File: config.mk
export PLATFORM = ihp-sg13g2
export DESIGN_NAME = scrambler_xor_stage
export DESIGN_NICKNAME = d
export VERILOG_FILES = /design/src/rtl/scrambler_pkg.sv /design/src/rtl/scrambler_xor_stage_fifo.sv /design/src/rtl/scrambler_xor_stage.sv
export SDC_FILE = /design/constraint.sdc
export NUM_CORES = 1
export LEC_CHECK = 0
export BUFFER_PORTS_ARGS = -buffer_cell sg13g2_buf_1
export CAP_MARGIN = 20
export CORE_UTILIZATION = 30
export CTS_BUF_LIST = sg13g2_buf_8
export DETAILED_ROUTE_END_ITERATION = 8
export GPL_ROUTABILITY_DRIVEN = 0
export MAX_ROUTING_LAYER = Metal4
export PLACE_DENSITY_LB_ADDON = 0.08
export SLEW_MARGIN = 30
export SYNTH_ARGS = -nofsm -noshare
export SYNTH_HDL_FRONTEND = slang
export SYNTH_HIERARCHICAL = 1
export SYNTH_SLANG_ARGS = --single-unit
File: constraint.sdc
create_clock -name clk -period 2.1 [get_ports clk]
set_input_delay 0.21 -clock clk [delete_from_list [all_inputs] [get_ports clk]]
set_output_delay 0.21 -clock clk [all_outputs]
set_load 0.03 [all_outputs]
File: src/rtl/scrambler_pkg.sv
// Shared types and defaults for the keystream XOR stage that sits behind
// the 34-bit primary LFSR.
package scrambler_pkg;

    localparam int DATA_WIDTH_DEF = 18;
    localparam int POLY_WIDTH_DEF = 34;
    localparam int KS_LSB_DEF     = 16;
    localparam int FRAME_LEN_DEF  = 256;
    localparam int CNT_W          = $clog2(FRAME_LEN_DEF + 1);

    typedef enum logic [1:0] {
        SEED_WAIT = 2'd0,
        RUN       = 2'd1,
        FLUSH     = 2'd2
    } state_t;

    // Word counter sticks at its maximum rather than wrapping back into range.
    function automatic logic [CNT_W-1:0] cnt_inc_sat(input logic [CNT_W-1:0] c);
        return (&c) ? c : c + 1'b1;
    endfunction

endpackage

File: src/rtl/scrambler_xor_stage_fifo.sv
// Two-entry skid buffer carrying {sof, eof, data}. Pure storage: push/pop
// with occupancy flags; the read port always shows the oldest entry.
module scr_skid_fifo #(
    parameter int WIDTH = 20
) (
    input  logic             clk,
    input  logic             rst,
    input  logic             push,
    input  logic [WIDTH-1:0] push_data,
    input  logic             pop,
    output logic [WIDTH-1:0] pop_data,
    output logic [1:0]       count,
    output logic             full,
    output logic             empty
);

    logic [WIDTH-1:0] r_mem [2];
    logic             r_wr_ptr;
    logic             r_rd_ptr;
    logic [1:0]       r_count;
    logic             w_do_push;
    logic             w_do_pop;

    assign full      = (r_count == 2'd2);
    assign empty     = (r_count == 2'd0);
    assign count     = r_count;
    assign pop_data  = r_mem[r_rd_ptr];
    assign w_do_push = push & ~full;
    assign w_do_pop  = pop & ~empty;

    always_ff @(posedge clk or posedge rst) begin
        if (rst) begin
            r_mem[0] <= '0;
            r_mem[1] <= '0;
            r_wr_ptr <= 1'b0;
            r_rd_ptr <= 1'b0;
            r_count  <= 2'd0;
        end else begin
            if (w_do_push) begin
                r_mem[r_wr_ptr] <= push_data;
                r_wr_ptr        <= ~r_wr_ptr;
            end
            if (w_do_pop) begin
                r_rd_ptr <= ~r_rd_ptr;
            end
            r_count <= r_count + {1'b0, w_do_push} - {1'b0, w_do_pop};
        end
    end

endmodule

File: src/rtl/scrambler_xor_stage.sv
// XORs accepted words with a slice of the LFSR state, advances the LFSR once
// per scrambled word, and tracks framing / seed health with sticky flags.
module scrambler_xor_stage
    import scrambler_pkg::*;
#(
    parameter int DATA_WIDTH = DATA_WIDTH_DEF,
    parameter int POLY_WIDTH = POLY_WIDTH_DEF,
    parameter int KS_LSB     = KS_LSB_DEF,
    parameter int FRAME_LEN  = FRAME_LEN_DEF
) (
    input  logic                  clk,
    input  logic                  rst,
    input  logic                  bypass,
    input  logic                  err_clr,
    input  logic                  in_valid,
    output logic                  in_ready,
    input  logic [DATA_WIDTH-1:0] in_data,
    input  logic                  in_sof,
    input  logic                  in_eof,
    input  logic [POLY_WIDTH-1:0] ks_in,
    output logic                  lfsr_enable,
    output logic                  out_valid,
    input  logic                  out_ready,
    output logic [DATA_WIDTH-1:0] out_data,
    output logic                  out_sof,
    output logic                  out_eof,
    output logic                  seed_err,
    output logic                  frame_err,
    output logic [CNT_W-1:0]      word_cnt
);

    localparam int                 FIFO_W  = DATA_WIDTH + 2;
    localparam logic [CNT_W-1:0]   LEN_MAX = CNT_W'(FRAME_LEN);

    state_t                  r_state;
    state_t                  w_state_nxt;
    logic                    r_ks_nz;
    logic                    r_byp_q;
    logic                    r_frame_open;
    logic [CNT_W-1:0]        r_word_cnt;
    logic                    r_seed_err;
    logic                    r_frame_err;

    logic [DATA_WIDTH-1:0]   w_ks_slice;
    logic                    w_ks_zero;
    logic                    w_permit;
    logic                    w_accept;
    logic                    w_eff_byp;
    logic [DATA_WIDTH-1:0]   w_word;
    logic                    w_seed_fault;
    logic                    w_in_frame;
    logic [CNT_W-1:0]        w_cnt_next;
    logic                    w_len_hit;
    logic                    w_open_next;
    logic                    w_frame_viol;
    logic [FIFO_W-1:0]       w_pop_data;
    logic [1:0]              w_count;
    logic                    w_full;
    logic                    w_empty;
    logic                    w_pop;

    assign w_ks_slice = ks_in[KS_LSB +: DATA_WIDTH];
    assign w_ks_zero  = (ks_in == '0);

    // Before a seed is present only bypassed traffic may enter.
    assign w_permit = (r_state == RUN) | ((r_state == SEED_WAIT) & bypass);
    assign in_ready = w_permit & ~w_full;
    assign w_accept = in_valid & in_ready;

    // The bypass choice is latched on sof; mid-frame changes are ignored.
    assign w_eff_byp   = (r_state != RUN) | (in_sof ? bypass : r_byp_q);
    assign lfsr_enable = w_accept & ~w_eff_byp;
    assign w_word      = in_data ^ (w_eff_byp ? '0 : w_ks_slice);

    // A locked (all-zero) LFSR is only harmful when words are being scrambled.
    assign w_seed_fault = (r_state == RUN) & w_ks_zero & (~r_byp_q | lfsr_enable);

    assign w_in_frame   = in_sof | r_frame_open;
    assign w_cnt_next   = in_sof ? CNT_W'(1) : cnt_inc_sat(r_word_cnt);
    assign w_len_hit    = w_in_frame & ~in_eof & (w_cnt_next == LEN_MAX);
    assign w_open_next  = w_in_frame & ~in_eof & ~w_len_hit;
    assign w_frame_viol = w_accept & ((in_sof & r_frame_open) |
                                      (~in_sof & ~r_frame_open) |
                                      w_len_hit);

    always_comb begin
        w_state_nxt = r_state;
        case (r_state)
            SEED_WAIT: if (r_ks_nz)            w_state_nxt = RUN;
            RUN:       if (w_seed_fault)       w_state_nxt = FLUSH;
            FLUSH:     if (w_count == 2'd0)    w_state_nxt = SEED_WAIT;
            default:                           w_state_nxt = SEED_WAIT;
        endcase
    end

    always_ff @(posedge clk or posedge rst) begin
        if (rst) begin
            r_state      <= SEED_WAIT;
            r_ks_nz      <= 1'b0;
            r_byp_q      <= 1'b0;
            r_frame_open <= 1'b0;
            r_word_cnt   <= '0;
            r_seed_err   <= 1'b0;
            r_frame_err  <= 1'b0;
        end else begin
            r_state <= w_state_nxt;
            r_ks_nz <= ~w_ks_zero;
            if (w_accept) begin
                r_word_cnt   <= w_cnt_next;
                r_frame_open <= w_open_next;
                if (in_sof) begin
                    r_byp_q <= bypass;
                end
            end
            // A new error in the same cycle as err_clr takes priority.
            if (w_seed_fault) begin
                r_seed_err <= 1'b1;
            end else if (err_clr) begin
                r_seed_err <= 1'b0;
            end
            if (w_frame_viol) begin
                r_frame_err <= 1'b1;
            end else if (err_clr) begin
                r_frame_err <= 1'b0;
            end
        end
    end

    assign w_pop = out_valid & out_ready;

    scr_skid_fifo #(
        .WIDTH (FIFO_W)
    ) u_skid (
        .clk       (clk),
        .rst       (rst),
        .push      (w_accept),
        .push_data ({in_sof, in_eof, w_word}),
        .pop       (w_pop),
        .pop_data  (w_pop_data),
        .count     (w_count),
        .full      (w_full),
        .empty     (w_empty)
    );

    assign out_valid = ~w_empty;
    assign out_sof   = w_pop_data[FIFO_W-1];
    assign out_eof   = w_pop_data[FIFO_W-2];
    assign out_data  = w_pop_data[DATA_WIDTH-1:0];
    assign seed_err  = r_seed_err;
    assign frame_err = r_frame_err;
    assign word_cnt  = r_word_cnt;

endmodule

==> results.tsv, run 1 <==
stage	metric	value	unit
hold_path	hold_depth	2	
synth	muxShareOfSynthArea	0.199	
synth	syn_area_per_cell	20.1	um^2
worst_setup_path	slowest_stage	and3_2	
clock_network	cts_setup_buffers	0	
layout	fill_cells	1216	
synth	yosys.area_share.simple	0.131	
power	ir_drop	18.4	mV
detailed_routing	dr_total_vias	2392	
global_route	grt_usage	0.0803	
place	dp_slack	0.381	ns
synth	synth_compound_area_frac	0.0579	
synth	synth_seq_area_share	0.512	
synth	yosysTopAreaCell	dfrbpq_1	
die	die_y	173	um
timing	post-route-period-util	0.803	
synth	netlist.area_leader.share	0.512	
global_route	grt_pass1_vias	2719	
detailed_routing	drcViolationCount	0	
clock_network	clk_latency	0.22	ns
timing	skew	0.00312	ns
global_route	antenna_found_initial	0	
worst_setup_path	cp.arrival	1.79	ns
die	design.portCount	94	
synth	syn-instance-count	285	
synth	synth_area_leaders	dfrbpq_1 (51%), mux2_1 (20%), xnor2_1 (5.3%)	
die	taps	0	
synth	ys_warn_count	4	
worst_setup_path	critical_path.max_fanout	8	
synth	ys.flop_type	dfrbpq_1	
timing	clock.fmax	593	MHz
worst_setup_path	cp_data_required_time	2.20	ns
run_status	outcome	finished with violations	
synth	yosys.cell_types.count	31	
timing	drv_fanout	1	
die	core	18700	um^2
worst_setup_path	path_cells	nand2b_2, inv_4, or2_1, nor3_1, and3_2, buf_1, mux2_1	
clock_network	clkTransAtPathRegs	0.03	ns
power	p_leak	0.774	uW
detailed_routing	first_pass_iters	4	
clock_network	cts-root-buf	buf_8	
global_route	grt-ovfl-total	0	
detailed_routing	initialDrtViolationCount	59	
layout	multi_input_area	2530	um^2
place	hpwl	9880	um
clock_network	cts-buffers-inserted	17	
detailed_routing	wl_metal4	86	um
synth	syn_nets	345	
worst_setup_path	slowest_delay	0.30	ns
clock_network	htree_levels	4	
die	die_w	173	um
power	fin_total_pwr	4870	uW
detailed_routing	postRouteAntennaNets	0	
detailed_routing	wl_per_cell	30.0	um
worst_setup_path	path_class	flop to flop	
layout	regArea	2940	um^2
layout	final_nets	470	
timing	setup_viol	0	
die	start_util	0.306	
timing	fin_ws	0.413	ns
timing	hold_slack	0.156	ns
timing	slew_headroom	0.874	
worst_setup_path	cp-end-kind	flop	
place	portBuffers	93	
timing	rsz0062_at_grt	no	
layout	num_antenna_cells	0	
global_route	grt_pass1_wl	19200	um
clock_network	cts_tree	done	
hold_path	hp-class	primary input to flop	
clock_network	cts_resized	0	
layout	syn_to_final_growth	19.3	%
run_status	violations	fanout limit	
synth	ys_seq_elements	60	
timing	slew_violations	0	
layout	drive_gt1_frac	0.0558	
clock_network	cts_buffer_depth	2	
timing	hold_violations	0	
detailed_routing	metal2_length	6000	um
detailed_routing	finalWirelength	12300	um
global_route	grt_max_degree	17	
clock_network	cts_hold_buf	0	
die	std_cell_rows	36	
detailed_routing	vias_per_cell	5.81	
timing	tns	0	ns
detailed_routing	wl_metal3	6260	um
worst_setup_path	start_kind	flop	
clock_network	cts.sinks	60	
synth	synthXorXnorAreaFrac	0.0531	
power	p_per_area	712	nW/um^2
layout	fin_util	0.365	
timing	min_period	1.69	ns
die	die-area	30000	um^2
timing	tightest_slew	0.316	ns
synth	synth_comb_area_leader	multiplexers	
flow_run	drv_cap	0	
worst_setup_path	rr_worst_depth	7	
synth	synth.most_common_cell	mux2_1	
synth	syn-cell-area	5740	um^2
synth	netlist_top_cells_count	mux2_1 (63), dfrbpq_1 (60), nand2_1 (25)	
## cell usage in the layout (no fill, tap or decap), types with 2 or more instances in the layout
master and instances:
buf_1 118, mux2_1 63, dfrbpq_1 60, nand2_1 25, xnor2_1 21, inv_1 17, a21oi_1 17, buf_8 17
o21ai_1 10, nor4_1 10, nor2_1 7, nand3_1 7, and2_1 5, nor2b_1 5, a21o_1 4, nand2b_1 4
and4_1 3, nand4_1 3, nor3_1 2, and3_1 2, a22oi_1 2
## kinds of logic (layout without fill, tap and decap cells)
logic type             after synthesis  count (layout)
AND/OR/NAND/NOR                     80              80
multiplexers                        63              63
AO/OA/AOI/OAI                       34              34
XOR/XNOR                            21              21
buffers and inverters               27             154
flip-flops                          60              60
## layout make-up
class / instances / share of cell area
timing repair buffer: 119 / 0.126
clock inverter: 4 / 0.00318
sequential: 60 / 0.430
clock buffer: 17 / 0.0586
multi-input combinational: 198 / 0.370
inverter: 14 / 0.0119
## worst paths after layout
check,from,slack [ns],to
setup / recovery,u_skid/count[0],0.41,u_skid/r_mem[17]
hold / removal,err_clr,0.16,seed_err
setup reg to reg,u_skid/count[0],0.41,u_skid/r_mem[17]
hold reg to reg,seed_err,0.30,seed_err
max in group asynchronous,rst,1.30,u_skid/r_mem[4]
min in group asynchronous,rst,0.23,r_frame_open
## worst max-delay path: cells and delay by family, from the launching register on
kind	cells	cell delay, ns
buffers and inverters	2	0.28
flip-flops	1	0.25
multiplexers	1	0.22
AND/OR/NAND/NOR	4	0.82
## where the power goes
part	switching, uW	internal [uW]
logic	821	732
clock network	326	592
registers	197	2210
total	1340	3530
## metal layers
layer,GRT usage,vias to the layer above,part of all wire
Metal2,0.129,1084,0.49
Metal5,-,-,0
Metal3,0.104,6,0.51
Metal1,-,1302,-
Metal4,0,0,0.0070
## per-stage QoR
| stage | instance area [um^2] | std cells |
|---|---|---|
| 3_5_place_dp | 6420 | 391 |
| 3_3_place_gp | 6420 | 391 |
| 5_1_grt | 6840 | 412 |
| 2_1_floorplan | 5740 | 285 |
| 4_1_cts | 6840 | 412 |
| 6_report | 6840 | 412 |
## flip-flops by register name (all words and copies together), names as in the netlist
| name | cells |
|---|---|
| frame_err | 1 |
| r_state | 2 |
| seed_err | 1 |
| u_skid/r_mem | 40 |
| r_byp_q | 1 |
| r_ks_nz | 1 |
| word_cnt | 9 |
| r_frame_open | 1 |
| u_skid/r_rd_ptr | 1 |
| u_skid/r_wr_ptr | 1 |
| u_skid/count | 2 |
Note: power is estimated with default switching activity, not from simulation.
==> run 2: changes to the inputs <==
==> constraint.sdc (replaced) <==
create_clock -name clk -period 1.7 [get_ports clk]
set_input_delay 0.17 -clock clk [delete_from_list [all_inputs] [get_ports clk]]
set_output_delay 0.17 -clock clk [all_outputs]
set_load 0.03 [all_outputs]
==> run 2 against run 1 <==
Largest power group unchanged; sequential power is 23% higher; global-route usage is 0.054 points lower; sequential cell count stayed put; sequential share of layout area is 0.26 points lower; the run still ends with fanout limit unresolved; via count is 0.75% higher; routed wire length is 1.0% lower; non-clock buffer count is 1 higher; total power is 24% higher.
==> results.tsv, run 2 (same netlist as run 1, synthesis figures left out) <==
stage	metric	value	unit	change
worst_setup_path	cp-end-kind	primary output		
power	p_leak	0.769	uW	-0.59%
layout	final_cell_mix	buf_1 (113), mux2_1 (63), dfrbpq_1 (60)		
run_status	outcome	finished with violations		
worst_setup_path	ff2ff_setup_slack	0.18	ns	-0.23 ns
global_route	grt_pass1_wl	19000	um	-1.1%
global_route	grt-ovfl-total	0		unchanged
clock_network	htree_levels	4		unchanged
worst_setup_path	cp_top_family	simple AND/OR/NAND/NOR gates		
die	core	18700	um^2	unchanged
global_route	grt_usage	0.0797		-0.000542
clock_network	cts-buffers-inserted	17		unchanged
run_status	violations	fanout limit		
detailed_routing	vias_per_cell	5.84		+0.51%
die	die-area	30000	um^2	unchanged
global_route	grt_pass1_vias	2746		+0.99%
global_route	antenna_found_initial	0		unchanged
timing	clock.fmax	648	MHz	
timing	rsz0062_at_grt	no		
timing	fin_ws	0.157	ns	-0.256 ns
timing	tns	0	ns	unchanged
clock_network	cts_setup_buffers	0		unchanged
place	dp_slack	0.167	ns	-0.213 ns
die	die_y	173	um	unchanged
place	placed_cell_area	6460	um^2	+0.59%
clock_network	cts.sinks	60		unchanged
detailed_routing	dr_total_vias	2410		+0.75%
worst_setup_path	slowest_delay	0.23	ns	-0.07 ns
detailed_routing	finalWirelength	12200	um	-1.0%
layout	largest-register	u_skid/r_mem		
clock_network	cts_buffer_depth	2		unchanged
layout	final_nets	471		+0.21%
worst_setup_path	slowest_stage	dfrbpq_1		
timing	drv_fanout	1		unchanged
hold_path	hold_depth	2		unchanged
timing	min_period	1.54	ns	
hold_path	hold_end	seed_err		
layout	largest_reg_flops	40		unchanged
detailed_routing	wl_per_cell	29.6	um	-1.3%
global_route	grt_max_degree	17		unchanged
hold_path	hp-class	primary input to flop		
worst_setup_path	cp_num_buf_inv	3		+1
place	portBuffers	93		unchanged
clock_network	clk_latency	0.22	ns	about the same
timing	setup_viol	0		unchanged
layout	drive_gt1_frac	0.0726		+0.0168
clock_network	cts_hold_buf	0		unchanged
timing	post-route-period-util	0.907		
timing	hold_violations	0		unchanged
worst_setup_path	path_class	flop to primary output		
power	ir_drop	9.73	mV	-47%
detailed_routing	drcViolationCount	0		unchanged
worst_setup_path	cp_data_required_time	1.53	ns	-0.67 ns
die	taps	0		unchanged
detailed_routing	initialDrtViolationCount	111		+88%
die	design.portCount	94		unchanged
detailed_routing	postRouteAntennaNets	0		unchanged
worst_setup_path	reg2reg_from	u_skid/count[1]		
hold_path	worstHoldStart	err_clr		
flow_run	drv_cap	0		unchanged
power	p_per_area	881	nW/um^2	+24%
layout	syn_to_final_growth	20.0	%	
clock_network	cts_resized	0		unchanged
worst_setup_path	path_cells	nand2b_2, inv_4, or2_1, nor3_1, buf_1, and2_1, buf_1		
timing	tightest_slew	0.310	ns	-0.00605 ns
place	hpwl	9740	um	-1.4%
worst_setup_path	start_kind	flop		
die	start_util	0.306		unchanged
worst_setup_path	critical_path.max_fanout	8		unchanged
worst_setup_path	cpMostUsedCell	buf_1		
timing	slew_headroom	0.876		+0.00241
timing	skew	0.00260	ns	-0.000520 ns
layout	num_antenna_cells	0		unchanged
layout	fill_cells	1241		+2.1%
detailed_routing	first_pass_iters	4		unchanged
layout	final_common_cell	buf_1		
clock_network	cts_tree	done		
worst_setup_path	rr_worst_depth	8		+1
die	die_w	173	um	unchanged
timing	slew_violations	0		unchanged
worst_setup_path	regToRegEndpoint	u_skid/r_mem[33]		
layout	final_area	6880	um^2	+0.61%
die	std_cell_rows	36		unchanged
clock_network	clkTransAtPathRegs	0.03	ns	about the same
clock_network	cts-root-buf	buf_8		
worst_setup_path	cp.arrival	1.37	ns	-0.42 ns
run 2: changes by cell type in the layout (fill, tap and decap cells not counted), sizes merged:
cell,previous run,this run
buf,136,137
run 2: metrics by stage:
step                      instances  total power, uW   util  hold WS, ns
after floorplan                 285             4440      -        0.251
after global placement          392             4970  0.344        0.284
after detailed placement        392             4970  0.344        0.289
after CTS                       413             6140  0.367        0.120
after global routing            413             6390  0.367        0.121
final                           413             6060  0.367        0.129
run 2: per-layer routing:
metal	GRT usage	routed length (um)	vias to the layer above
Metal1	-	-	1303
Metal2	0.126	5860	1100
Metal3	0.105	6310	7
Metal4	0	47	0
Metal5	-	0	-
run 2: final cells by class:
| type | count | area (um^2) | share of cell area |
|---|---|---|---|
| sequential | 60 | 2940 | 0.427 |
| timing repair buffer | 120 | 904 | 0.131 |
| clock inverter | 4 | 21.8 | 0.00316 |
| clock buffer | 17 | 401 | 0.0582 |
| multi-input combinational | 198 | 2540 | 0.368 |
| inverter | 14 | 81.6 | 0.0119 |
run 2: worst max-delay path by stage:
stage	startpoint	endpoint	slack (ns)	cells after the start
after detailed placement	u_skid/count[1]	u_skid/r_mem[32]	0.17	8
after global routing	u_skid/count[1]	lfsr_enable	0.005	7
after global placement	u_skid/count[1]	u_skid/r_mem[33]	0.19	8
after CTS	r_state[0]	lfsr_enable	0.12	5
final	u_skid/count[1]	lfsr_enable	0.16	7
after floorplan	u_skid/count[0]	u_skid/r_mem[20]	0.17	9
run 2: power by group:
| part | total [uW] | switching [uW] | internal (uW) |
|---|---|---|---|
| Clock | 1150 | 414 | 732 |
| Sequential | 2960 | 237 | 2720 |
| Combinational | 1950 | 1020 | 933 |
| Total | 6060 | 1670 | 4390 |
==> run 3: changes to the inputs <==
--- a/config.mk
+++ b/config.mk
@@ -5,14 +5,15 @@
 export SDC_FILE = /design/constraint.sdc
 export NUM_CORES = 1
 export LEC_CHECK = 0
-export BUFFER_PORTS_ARGS = -buffer_cell sg13g2_buf_1
+export BUFFER_PORTS_ARGS = -buffer_cell sg13g2_buf_2
 export CAP_MARGIN = 20
+export CORE_MARGIN = 22
 export CORE_UTILIZATION = 30
 export CTS_BUF_LIST = sg13g2_buf_8
 export DETAILED_ROUTE_END_ITERATION = 8
 export GPL_ROUTABILITY_DRIVEN = 0
 export MAX_ROUTING_LAYER = Metal4
-export PLACE_DENSITY_LB_ADDON = 0.08
+export PLACE_DENSITY_LB_ADDON = 0.25
 export SLEW_MARGIN = 30
 export SYNTH_ARGS = -nofsm -noshare
 export SYNTH_HDL_FRONTEND = slang
==> run 3 against run 2 <==
The run still ends with fanout limit unresolved; sequential cell count stayed put; non-clock buffer count grew 3; sequential share of layout area decreased by 1.2 points; die area is 11% higher; via count grew 2.6%; global-route usage shrank 0.77 points; critical path type unchanged; largest power group unchanged.
==> results.tsv, run 3 (same netlist as run 1, synthesis figures left out) <==
stage	metric	value	unit	change
run_status	outcome	finished with violations		
run_status	violations	fanout limit		
timing	slew_headroom	0.838		-0.0381
layout	final_common_cell	buf_2		
power	pwr-share-comb	0.337		+0.015
clock_network	cts-buffers-inserted	17		unchanged
worst_setup_path	cpMostUsedCell	buf_1		
detailed_routing	first_pass_iters	4		unchanged
global_route	grt_usage	0.0720		-0.00769
place	portBuffers	93		unchanged
layout	final_cell_mix	buf_2 (96), mux2_1 (63), dfrbpq_1 (60)		
layout	largest-register	u_skid/r_mem		
flow_run	drv_cap	0		unchanged
power	p_leak	0.771	uW	+0.26%
clock_network	htree_levels	4		unchanged
timing	rsz0062_at_grt	no		
worst_setup_path	cp_data_required_time	1.53	ns	about the same
die	start_util	0.306		unchanged
clock_network	cts_hold_buf	0		unchanged
layout	largest_reg_flops	40		unchanged
worst_setup_path	path_class	flop to primary output		
power	fin_total_pwr	6200	uW	+2.3%
worst_setup_path	cp_top_family	buffers and inverters		
timing	skew	0.00772	ns	+0.00512 ns
timing	clock.fmax	643	MHz	-0.75%
power	p_int	4500	uW	+2.5%
hold_path	hp-class	primary input to flop		
detailed_routing	vias_per_cell	5.94		+1.9%
detailed_routing	drcViolationCount	0		unchanged
worst_setup_path	cp_num_buf_inv	4		+1
die	die_w	182	um	+5.2%
detailed_routing	postRouteAntennaNets	0		unchanged
detailed_routing	wl_per_cell	30.1	um	+1.8%
die	die-area	33200	um^2	+11%
timing	drv_fanout	1		unchanged
power	netSwitchingFraction	0.274		-0.00134
timing	tns	0	ns	unchanged
worst_setup_path	slowest_delay	0.23	ns	about the same
die	design.portCount	94		unchanged
clock_network	cts-root-buf	buf_8		
layout	final_nets	474		+0.64%
power	power_frac_clock	0.187		-0.002
detailed_routing	finalWirelength	12500	um	+2.5%
power	seq_power_share	0.476		-0.013
timing	post-route-period-util	0.914		+0.00684
die	core	18700	um^2	unchanged
layout	fill_cells	1188		-4.3%
clock_network	cts_tree	done		
place	hpwl	9970	um	+2.4%
timing	setup_viol	0		unchanged
power	ir_drop	6.33	mV	-35%
detailed_routing	initialDrtViolationCount	69		-38%
timing	hold_slack	0.101	ns	-0.0281 ns
worst_setup_path	slowest_stage	dfrbpq_1		
die	die_y	182	um	+5.2%
worst_setup_path	cp-end-kind	primary output		
clock_network	cts_buffer_depth	2		unchanged
timing	min_period	1.55	ns	+0.0116 ns
die	taps	0		unchanged
clock_network	clk_latency	0.22	ns	about the same
global_route	grt_max_degree	17		unchanged
worst_setup_path	start_kind	flop		
clock_network	clkTransAtPathRegs	0.03	ns	about the same
place	place_inst	395		+0.77%
worst_setup_path	critical_path.max_fanout	8		unchanged
layout	drive_gt1_frac	0.293		+0.221
global_route	grt-ovfl-total	0		unchanged
layout	fin_util	0.378		+0.0105
global_route	grt_pass1_wl	19100	um	+0.53%
worst_setup_path	path_cells	nand2b_2, inv_4, or2_1, nor3_2, buf_1, buf_1, and2_1, buf_2		
timing	slew_violations	0		unchanged
timing	tightest_slew	0.406	ns	+0.0955 ns
layout	num_antenna_cells	0		unchanged
detailed_routing	dr_total_vias	2473		+2.6%
power	p_per_area	876	nW/um^2	-0.56%
clock_network	cts.sinks	60		unchanged
worst_setup_path	cp.arrival	1.38	ns	about the same
global_route	grt_pass1_vias	2746		unchanged
timing	hold_violations	0		unchanged
global_route	antenna_found_initial	0		unchanged
layout	syn_to_final_growth	23.4	%	
die	std_cell_rows	36		unchanged
clock_network	cts_setup_buffers	0		unchanged
layout	layoutNonFillerInstCount	416		+0.73%
power	p_sw	1700	uW	+1.8%
==> run 3: changes by cell type in the layout (fill, tap and decap cells not counted), sizes merged <==
cell	delta
buf	+3
==> run 3: path summary, 6_finish.rpt <==
kind,endpoint,depth (start not counted),slack [ns],from
worst max-delay path,lfsr_enable,8,0.15,u_skid/count[1]
worst min-delay path,seed_err,2,0.10,err_clr
min in group asynchronous,u_skid/r_mem[0],2,0.37,rst
worst min register to register,seed_err,2,0.29,seed_err
worst max register to register,word_cnt[6],9,0.30,u_skid/count[1]
max in group asynchronous,u_skid/r_mem[11],4,0.89,rst
==> run 3: through the flow <==
stage | setup WS (ns) | instance area, um^2
after floorplan | 0.167 | 5740
after global placement | 0.215 | 6650
after detailed placement | 0.197 | 6650
after CTS | 0.0217 | 7070
after global routing | 0.00857 | 7080
final | 0.146 | 7080
==> run 3: what timing repair did <==
item | CTS | global route
endpoints found under the setup margin | 0 | 1
hold endpoints to repair | 0 | 0
gates resized for setup | 0 | 1
==> run 3: cell type report <==
class	instances	area [um^2]	area share
multi-input combinational	198	2540	0.359
timing repair buffer	123	1100	0.155
clock buffer	17	401	0.0566
sequential	60	2940	0.415
clock inverter	4	21.8	0.00307
inverter	14	81.6	0.0115
==> run 3: power by group through the flow <==
stage / clock network (uW) / registers (uW) / logic [uW]
after floorplan: 0 / 2950 / 1490
after global placement: 0 / 2970 / 2110
after detailed placement: 0 / 2970 / 2130
after CTS: 1180 / 2960 / 2140
after global routing: 1240 / 3000 / 2270
final: 1160 / 2950 / 2090
==> run 3: layer usage <==
layer | vias to the layer above | routed length [um] | global-route usage
Metal5 | - | 0 | -
Metal4 | 0 | 63 | 0
Metal3 | 7 | 6380 | 0.0944
Metal2 | 1156 | 6080 | 0.115
Metal1 | 1310 | - | -
==> run 3: worst register-to-register path, stage delays in order (launching register included) <==
cell,delay [ns]
dfrbpq_1,0.23
nand2b_2,0.09
inv_4,0.03
or2_1,0.12
nor3_2,0.15
buf_1,0.19
buf_1,0.16
and4_1,0.17
a21oi_1,0.04
o21ai_1,0.08
